<file path="config.mk">
export PLATFORM = asap7
export DESIGN_NAME = fetch_queue
export DESIGN_NICKNAME = d
export VERILOG_FILES = /design/src/rtl/fetch_queue.sv
export SDC_FILE = /design/constraint.sdc
export NUM_CORES = 1
export LEC_CHECK = 0
export BUFFER_PORTS_ARGS = -buffer_cell BUFx2_ASAP7_75t_R
export CAP_MARGIN = 0
export CORE_ASPECT_RATIO = 1.25
export CORE_MARGIN = 3
export CORE_UTILIZATION = 54
export CORNER = BC
export CTS_CLUSTER_DIAMETER = 40
export DETAILED_ROUTE_END_ITERATION = 7
export PLACE_DENSITY = 0.82
export SLEW_MARGIN = 20
export SYNTH_ARGS = -nofsm -noshare
export SYNTH_HDL_FRONTEND = slang
export SYNTH_SLANG_ARGS = --single-unit
export TNS_END_PERCENT = 50
</file>
<file path="constraint.sdc">
# times in ps, capacitances in fF
create_clock -name clk -period 226 [get_ports clk]
set_input_delay 45.2 -clock clk [delete_from_list [all_inputs] [get_ports clk]]
set_output_delay 45.2 -clock clk [all_outputs]
set_load 0.5 [all_outputs]
</file>
<file path="src/rtl/fetch_queue.sv">
// fetch_queue: decoupled instruction fetch unit. Issues word reads into a
// fixed-latency memory pipeline ahead of decode. It buffers the returned
// instructions in a small prefetch FIFO and hands them to decode over a
// valid/ready handshake. A redirect flushes both the FIFO and every
// in-flight fetch.
module fetch_queue #(
    parameter int                ADDR_WIDTH  = 10,
    parameter int                XLEN        = 64,
    parameter int                FIFO_DEPTH  = 4,
    parameter int                MEM_LATENCY = 1,
    parameter logic [XLEN-1:0]   RESET_PC    = '0
) (
    input  logic                          clk,
    input  logic                          rst_n,
    input  logic                          redirect_valid,
    input  logic [XLEN-1:0]               redirect_pc,
    output logic                          instr_valid,
    input  logic                          instr_ready,
    output logic [31:0]                   instr,
    output logic [XLEN-1:0]               instr_pc,
    output logic [ADDR_WIDTH-1:0]         mem_addr,
    output logic                          mem_re,
    input  logic [63:0]                   mem_rdata,
    output logic [$clog2(FIFO_DEPTH):0]   queue_count
);

    localparam int PTR_W = $clog2(FIFO_DEPTH);
    localparam int CNT_W = PTR_W + 1;
    localparam int SUM_W = CNT_W + 2;

    logic [XLEN-1:0]        r_fetchPc;
    logic [MEM_LATENCY-1:0] r_flValid;
    logic [XLEN-1:0]        r_flPc [MEM_LATENCY];
    logic [31:0]            r_fifoInstr [FIFO_DEPTH];
    logic [XLEN-1:0]        r_fifoPc [FIFO_DEPTH];
    logic [PTR_W-1:0]       r_wrPtr;
    logic [PTR_W-1:0]       r_rdPtr;
    logic [CNT_W-1:0]       r_count;

    logic                   w_pop;
    logic                   w_retire;
    logic                   w_issue;
    logic [SUM_W-1:0]       w_inflight;
    logic [SUM_W-1:0]       w_credit;
    logic [31:0]            w_respInstr;
    logic                   w_unused;

    // The two low bits of a redirect target are forced to zero, so they are dropped.
    assign w_unused = ^redirect_pc[1:0];

    // The head is available whenever the FIFO holds anything. A redirect overrides the pop.
    assign instr_valid = (r_count != '0);
    assign w_pop       = instr_valid && instr_ready && !redirect_valid;
    assign w_retire    = r_flValid[MEM_LATENCY-1] && !redirect_valid;

    // The oldest in-flight fetch picks its half of the 64-bit word using pc bit 2.
    assign w_respInstr = r_flPc[MEM_LATENCY-1][2] ? mem_rdata[63:32] : mem_rdata[31:0];

    // Count the in-flight fetches that are not retiring this cycle.
    always_comb begin
        w_inflight = '0;
        for (int i = 0; i < MEM_LATENCY - 1; i++) begin
            w_inflight = w_inflight + SUM_W'(r_flValid[i]);
        end
    end

    // Credit check: queued + outstanding + an unpopped retiring entry must stay below depth.
    always_comb begin
        w_credit = SUM_W'(r_count) + w_inflight + SUM_W'(w_retire && !w_pop);
        w_issue  = !redirect_valid && (w_credit < SUM_W'(FIFO_DEPTH));
    end

    // The memory sees no request while reset is held.
    assign mem_re      = w_issue && rst_n;
    assign mem_addr    = r_fetchPc[ADDR_WIDTH+2:3];
    assign instr       = r_fifoInstr[r_rdPtr];
    assign instr_pc    = r_fifoPc[r_rdPtr];
    assign queue_count = r_count;

    // Fetch PC: a redirect loads the word-aligned target; otherwise it advances on each issue.
    always_ff @(posedge clk or negedge rst_n) begin
        if (!rst_n) begin
            r_fetchPc <= RESET_PC;
        end else if (redirect_valid) begin
            r_fetchPc <= {redirect_pc[XLEN-1:2], 2'b00};
        end else if (w_issue) begin
            r_fetchPc <= r_fetchPc + XLEN'(4);
        end
    end

    // In-flight pipeline: shift {valid, pc} one stage per cycle; a redirect kills every stage.
    always_ff @(posedge clk or negedge rst_n) begin
        if (!rst_n) begin
            r_flValid <= '0;
            for (int i = 0; i < MEM_LATENCY; i++) begin
                r_flPc[i] <= '0;
            end
        end else begin
            r_flValid[0] <= w_issue;
            r_flPc[0]    <= r_fetchPc;
            for (int i = 1; i < MEM_LATENCY; i++) begin
                r_flValid[i] <= r_flValid[i-1] && !redirect_valid;
                r_flPc[i]    <= r_flPc[i-1];
            end
        end
    end

    // FIFO storage: a retiring response is written at the tail. Entries are zeroed on reset so the head reads 0.
    always_ff @(posedge clk or negedge rst_n) begin
        if (!rst_n) begin
            for (int i = 0; i < FIFO_DEPTH; i++) begin
                r_fifoInstr[i] <= '0;
                r_fifoPc[i]    <= '0;
            end
        end else if (w_retire) begin
            r_fifoInstr[r_wrPtr] <= w_respInstr;
            r_fifoPc[r_wrPtr]    <= r_flPc[MEM_LATENCY-1];
        end
    end

    // FIFO pointers and occupancy: binary pointers wrap naturally; a redirect empties the queue.
    always_ff @(posedge clk or negedge rst_n) begin
        if (!rst_n) begin
            r_wrPtr <= '0;
            r_rdPtr <= '0;
            r_count <= '0;
        end else if (redirect_valid) begin
            r_wrPtr <= '0;
            r_rdPtr <= '0;
            r_count <= '0;
        end else begin
            if (w_retire) begin
                r_wrPtr <= r_wrPtr + PTR_W'(1);
            end
            if (w_pop) begin
                r_rdPtr <= r_rdPtr + PTR_W'(1);
            end
            r_count <= r_count + CNT_W'(w_retire) - CNT_W'(w_pop);
        end
    end

endmodule

</file>
==> flow_summary.json, run 1 <==
{
  "fmax_mhz": 3100,
  "synth_async_sr_flop_share_pct": 100,
  "post_synth_num_cell_types": 41,
  "run_status": "complete, but fails checks",
  "m2_length_mm": 2.93,
  "via_count_of_the_first_global_routing_pass": 24800,
  "fp.coreArea_um2": 687,
  "synthXorXnorAreaFrac_pct": 1.03,
  "crit_path_max_fanout": 96,
  "postSynthRegisterBits": 508,
  "violations": "setup timing",
  "powerDensity_nw_per_um2": 33200,
  "finalSetupViolCount": 146,
  "m3_wirelength_mm": 4.87,
  "path_clk_slew_ps": 18,
  "port_buffers": 238,
  "timing.final.hold_violations": 0,
  "nets_finish": 3582,
  "gate_count_of_the_mapped_netlist": 2530,
  "maxCapViolCount": 0,
  "grt_overflow": 0,
  "top_level_pins": 243,
  "most-common-layout-cells": "DFFASRHQNx1_ASAP7_75t_R, TIEHIx1_ASAP7_75t_R, BUFx2_ASAP7_75t_R, AND2x2_ASAP7_75t_R, NAND2x1_ASAP7_75t_R",
  "cp.required_ps": 181,
  "worstPathArrival_ps": 277,
  "clock-skew-final_ps": 9.09,
  "synth-main-ff-cell": "DFFASRHQNx1_ASAP7_75t_R",
  "cts.htree.levels": 1,
  "tightestPinTransition_ps": 192,
  "post_synthesis_share_of_cell_area_spent_on_full_adders_half_adders_and_majority_gates_pct": 0.0542,
  "cts-root-buf": "BUFx8_ASAP7_75t_R",
  "drc_errors": 0,
  "detail_route.vias_per_cell": 7.49,
  "finalPower_uw": 15100,
  "postRouteAntennaNets": 0,
  "final.min_clock_period_ps": 322,
  "initial_utilization_pct": 54.9,
  "fp.dieW_um": 29.6,
  "cts.sinks": 508,
  "setup.worst_path.class": "flip-flop to primary output",
  "detailed_place_hpwl_mm": 6.54,
  "worst_hold_path_class": "input pin to flip-flop",
  "post-route-period-util_pct": 143,
  "die_y_um": 35.5,
  "simple_logic_cell_fraction_of_the_synthesized_area_pct": 18.7,
  "worst_setup_path_end_kind": "primary output",
  "max_slew_margin_pct": 40.0,
  "postSynthAreaPerCell_um2": 0.149,
  "post_route_cells_drive_above_1_share_pct": 39.9,
  "tritoncts.num_buffers": 25,
  "synth-seq-area-share_pct": 51.1,
  "via_total_after_detailed_routing": 27600,
  "combinational_family_with_the_most_area_after_synthesis": "compound AO/OA/AOI/OAI gates",
  "total_leakage_power_uw": 0.251,
  "first_iteration_detailed_routing_drc_count": 651,
  "placement.cell_area_um2": 430,
  "design.die.area_um2": 1050,
  "area.growth.synth_to_final_pct": 21.1,
  "routabilityCongestion": 0.599,
  "post_synth_instance_area_um2": 377,
  "synth_compound_gate_area_share_pct": 22.9,
  "rows": 108,
  "maxSlewViolCount": 0,
  "rsz0062_at_grt": "true",
  "global_route_wire_length_before_repair_mm": 14.2,
  "vdd.ir_drop.worst_mv": 9.84,
  "postLayoutCellArea_um2": 456,
  "first_drt_pass_iteration_count": 7,
  "detail_route.wirelength_mm": 9.49,
  "setup_ws_ps": -96.3,
  "grt_start_max_net_pins": 117,
  "flop_to_flop_setup_slack_ps": -25,
  "yosysWarningCount": 1,
  "worstSkewPairLatency_ps": 76,
  "detailroute.wirelength.m4_mm": 1.47,
  "routedWlPerCell_um": 2.58,
  "cp-start-kind": "flip-flop",
  "antenna_fix_cells": 0,
  "grt_usage_pct": 10.4,
  "clk_path_buf_depth": 3,
  "tritoncts_clock_tree": "built"
}
per-stage QoR:
step	TNS (ps)	setup WS [ps]	hold slack [ps]	util, %	instances
finish	-7467	-96.3	3.00	66.4	3683
global route	-8295	-101	0.0776	66.4	3683
CTS	-6319	-65.3	0.00561	65.9	3664
detailed placement	-344	-22.6	39.0	62.6	3501
global placement	-281	-20.1	38.6	62.6	3501
floorplan	-333	-23.9	28.3	-	3038
routing by layer:
layer | global-route usage [%] | vias to the layer above | share of wire (%)
M1 | - | 9682 | -
M2 | 23.8 | 15400 | 31
M3 | 22.2 | 2289 | 51
M4 | 2.98 | 177 | 16
M5 | 1.58 | 4 | 2.1
M6 | 0 | 0 | 0.063
M7 | 0 | - | 0
state kept, by name, summed over array words and instances (netlist names):
signal / flops
r_fifoPc: 248
queue_count: 3
r_fetchPc: 62
r_fifoInstr: 128
r_wrPtr: 2
r_flPc: 62
r_flValid: 1
r_rdPtr: 2
critical path, cell delays in order, from the launching register on:
cell	delay, ps
DFFASRHQNx1_ASAP7_75t_R	50
BUFx3_ASAP7_75t_R	20
BUFx24_ASAP7_75t_R	24
AO21x1_ASAP7_75t_R	42
BUFx3_ASAP7_75t_R	16
report_power, final:
| group | internal (uW) | total [uW] | switching (uW) |
|---|---|---|---|
| Clock | 1120 | 2330 | 1210 |
| Combinational | 3570 | 6470 | 2900 |
| Sequential | 5330 | 6350 | 1020 |
| Total | 10000 | 15100 | 5140 |
synth_stat cells, types with 2 or more instances:
cell type                count  area [um2]
AND2x2_ASAP7_75t_R         244        21.3
AND3x1_ASAP7_75t_R           7       0.612
AO21x1_ASAP7_75t_R         203        17.8
AO221x1_ASAP7_75t_R          6       0.875
AO222x2_ASAP7_75t_R          2       0.350
AO22x1_ASAP7_75t_R           2       0.262
AO32x1_ASAP7_75t_R           8       0.933
AOI211x1_ASAP7_75t_R         3       0.525
AOI21x1_ASAP7_75t_R        186        21.7
AOI22x1_ASAP7_75t_R          4       0.583
BUFx2_ASAP7_75t_R          181        13.2
BUFx3_ASAP7_75t_R            4       0.350
DFFASRHQNx1_ASAP7_75t_R    508         193
INVx1_ASAP7_75t_R          210        9.19
NAND2x1_ASAP7_75t_R        231        20.2
NAND3x1_ASAP7_75t_R          2       0.321
NOR2x1_ASAP7_75t_R          50        4.37
NOR3x1_ASAP7_75t_R           4       0.642
OA211x2_ASAP7_75t_R        109        12.7
OA21x2_ASAP7_75t_R         208        21.2
OAI21x1_ASAP7_75t_R         75        8.75
OR2x2_ASAP7_75t_R          144        12.6
OR3x1_ASAP7_75t_R           45        3.94
OR3x2_ASAP7_75t_R            5       0.510
OR3x4_ASAP7_75t_R            2       0.262
OR4x1_ASAP7_75t_R           40        4.08
OR5x1_ASAP7_75t_R           12        1.40
XNOR2x2_ASAP7_75t_R         21        3.37
XOR2x2_ASAP7_75t_R           2       0.321
logic make-up (layout without fill, tap and decap cells):
group	after synthesis	in the layout
AO/OA/AOI/OAI	810	810
buffers and inverters	397	826
AND/OR/NAND/NOR	788	788
flip-flops	508	508
other	2	510
XOR/XNOR	24	24
adder cells (fa/ha/maj)	1	1
repair_timing:
action,CTS,global route
gates resized for setup,98,55
endpoints found under the setup margin,137,145
hold buffers,105,2
setup buffers,4,7
pin swaps,34,23
endpoints found under the hold margin,115,4
gates cloned,9,10
cell type report:
cell class	instances	area, um2
Multi-Input combinational cell	1623	162
Timing Repair inverter	1	0.0875
Tap cell	216	6.30
Sequential cell	508	193
Fill cell	3120	230
Timing Repair Buffer	569	53.3
Clock inverter	15	1.78
Inverter	211	9.40
Clock buffer	30	8.53
Tie cell	510	22.3
path summary, 6_finish.rpt:
kind                                     from  cells past startpoint         endpoint
worst min-delay path            mem_rdata[43]                      3  r_fifoInstr[43]
worst max-delay path               r_rdPtr[1]                      4      instr_pc[3]
worst max register to register  r_fetchPc[12]                      6    r_fetchPc[44]
worst min register to register  r_fetchPc[53]                      1       r_flPc[53]
min in group asynchronous               rst_n                      3  r_fifoInstr[17]
max in group asynchronous               rst_n                      3    r_fifoPc[116]
No activity file was read; power rests on OpenSTA's default activity.
==> run 2, diff against run 1 <==
- CORE_MARGIN: 3 -> unset
==> run 2 against run 1 <==
The flow still finishes with violations (setup timing). Cell count down 0.46%. Hold slack improved by 1.4 ps. Sequential power hardly changed. Cell area down 0.97%. Die area shrank 23%. Register-to-register slack better by 4 ps. Critical path type unchanged. Highest routed layer is now M5.
==> flow_summary.json, run 2 (same netlist as run 1, synthesis figures left out) <==
{
  "worst_setup_path_end_kind": "primary output",
  "finalSetupViolCount": 139,
  "worstPathArrival_ps": 250,
  "final-seq-area_um2": 193,
  "timing.final.hold_violations": 0,
  "cts.htree.levels": 1,
  "powerDensity_nw_per_um2": 33000,
  "placement.cell_area_um2": 429,
  "multi_input_area_um2": 161,
  "crit_path_max_fanout": 37,
  "port_buffers": 238,
  "worst_hold_path_class": "input pin to flip-flop",
  "maxSlewViolCount": 0,
  "via_count_of_the_first_global_routing_pass": 25100,
  "fp.coreArea_um2": 693,
  "postLayoutCellArea_um2": 452,
  "rsz0062_at_grt": "true",
  "die_y_um": 31.5,
  "registers_with_the_most_flip_flops": "r_fifoPc (248), r_fifoInstr (128)",
  "grt_overflow": 0,
  "layout.filler_cells": 3174,
  "power_frac_comb_pct": 41.4,
  "m2_length_mm": 2.66,
  "global_route_wire_length_before_repair_mm": 13.4,
  "routedWlPerCell_um": 2.37,
  "setup_ws_ps": -69.2,
  "detail_route.wirelength_mm": 8.68,
  "clock-skew-final_ps": 8.64,
  "fp.dieW_um": 25.6,
  "most-common-layout-cells": "DFFASRHQNx1_ASAP7_75t_R, TIEHIx1_ASAP7_75t_R, BUFx2_ASAP7_75t_R, AND2x2_ASAP7_75t_R, NAND2x1_ASAP7_75t_R",
  "grt_start_max_net_pins": 114,
  "whs_ps": 4.43,
  "largest_register_ff_count": 248,
  "max_slew_margin_pct": 45.1,
  "area.growth.synth_to_final_pct": 20.0,
  "run_status": "complete, but fails checks",
  "global_route.usage.m3_pct": 27.7,
  "largest_register": "r_fifoPc",
  "detailed_place_hpwl_mm": 5.96,
  "initial_utilization_pct": 54.4,
  "m3_wirelength_mm": 4.61,
  "top_usage_layer": "M2",
  "tritoncts_clock_tree": "built",
  "routabilityCongestion": 0.597,
  "dp.cells": 3495,
  "via_total_after_detailed_routing": 27200,
  "tightestPinTransition_ps": 176,
  "design.die.area_um2": 808,
  "first_drt_pass_iteration_count": 6,
  "grt_usage_pct": 12.7,
  "nets_finish": 3563,
  "worstSkewPairLatency_ps": 76,
  "first_iteration_detailed_routing_drc_count": 828,
  "grt.m4_usage_pct": 2.86,
  "pwr-share-seq_pct": 42.7,
  "rows": 109,
  "cts-root-buf": "BUFx8_ASAP7_75t_R",
  "detail_route.vias_per_cell": 7.43,
  "global_route.usage.m2_pct": 29.7,
  "antenna_fix_cells": 0,
  "path_clk_slew_ps": 17,
  "switching_share_pct": 33.4,
  "clk_path_buf_depth": 3,
  "drc_errors": 0,
  "share_clk_of_total_power_pct": 16.0,
  "final.min_clock_period_ps": 295,
  "setup.worst_path.class": "flip-flop to primary output",
  "maxCapViolCount": 0,
  "vdd.ir_drop.worst_mv": 11.1,
  "intPower_uw": 9910,
  "tritoncts.num_buffers": 25,
  "post_route_cells_drive_above_1_share_pct": 39.3,
  "fmax_mhz": 3390,
  "detailroute.wirelength.m4_mm": 1.24,
  "final_cells": 3666,
  "cp.required_ps": 181,
  "top_level_pins": 243,
  "total_leakage_power_uw": 0.244,
  "postRouteAntennaNets": 0,
  "violations": "setup timing",
  "post-route-period-util_pct": 131,
  "total_switching_power_uw": 4980,
  "cts.sinks": 508,
  "cp-start-kind": "flip-flop"
}
run 2: cell count changes in the layout (fill, tap and decap cells not counted), sizes merged:
cell / before / now
INV: 225 / 217
BUF: 599 / 588
run 2: critical path: stages (launching register included):
cell and delay, ps:
DFFASRHQNx1_ASAP7_75t_R 51, BUFx6f_ASAP7_75t_R 23, BUFx12f_ASAP7_75t_R 22, NAND2x1_ASAP7_75t_R 8, OA211x2_ASAP7_75t_R 27, AO21x1_ASAP7_75t_R 17
BUFx3_ASAP7_75t_R 13
run 2: through the flow:
stage               TNS, ps  worst slack [ps]  util [%]  total power (uW)
detailed placement     -350             -15.2      61.9             12300
global placement       -246             -13.4      61.9             12100
CTS                   -6406             -69.9      64.8             14700
global route          -7276             -78.6      65.2             15300
floorplan              -333             -23.9         -             10600
finish                -6316             -69.2      65.2             14900
run 2: cell type report:
type	instances	area share, %
flip-flops and latches	508	42.6
multi-input cells	1623	35.7
repair buffers	551	10.8
tie cells	510	4.94
clock buffers	37	2.09
inverters	211	2.08
well taps	218	1.41
clock inverters	8	0.268
run 2: repair_timing:
action	CTS	global route
endpoints found under the setup margin	140	140
setup buffers	3	6
resized for setup	38	48
hold buffers	111	1
gates cloned	0	5
endpoints found under the hold margin	114	1
pin swaps	40	9
run 2: worst paths after layout:
check | cells after the start | from | endpoint | slack [ps]
min in group asynchronous | 4 | rst_n | r_fifoPc[216] | 16
min reg2reg | 1 | r_fetchPc[61] | r_flPc[61] | 35
max reg2reg | 8 | r_fetchPc[2] | r_fetchPc[45] | -22
max | 6 | r_rdPtr[0] | instr[5] | -69
max in group asynchronous | 5 | rst_n | r_fifoPc[145] | 117
min | 3 | mem_rdata[47] | r_fifoInstr[47] | 4
run 2: metal layers:
| metal | up-vias | share of wire, % |
|---|---|---|
| M7 | - | 0 |
| M5 | 0 | 2.1 |
| M3 | 2193 | 53 |
| M1 | 9644 | - |
| M4 | 170 | 14 |
| M2 | 15200 | 31 |
| M6 | 0 | 0 |
run 2: power by group through the flow:
stage                     logic (uW)  registers (uW)  clock network, uW
after global placement          5760            6390                  0
after floorplan                 4300            6340                  0
after detailed placement        5850            6440                  0
after global routing            6430            6420               2470
after CTS                       5990            6350               2380
final                           6160            6350               2380
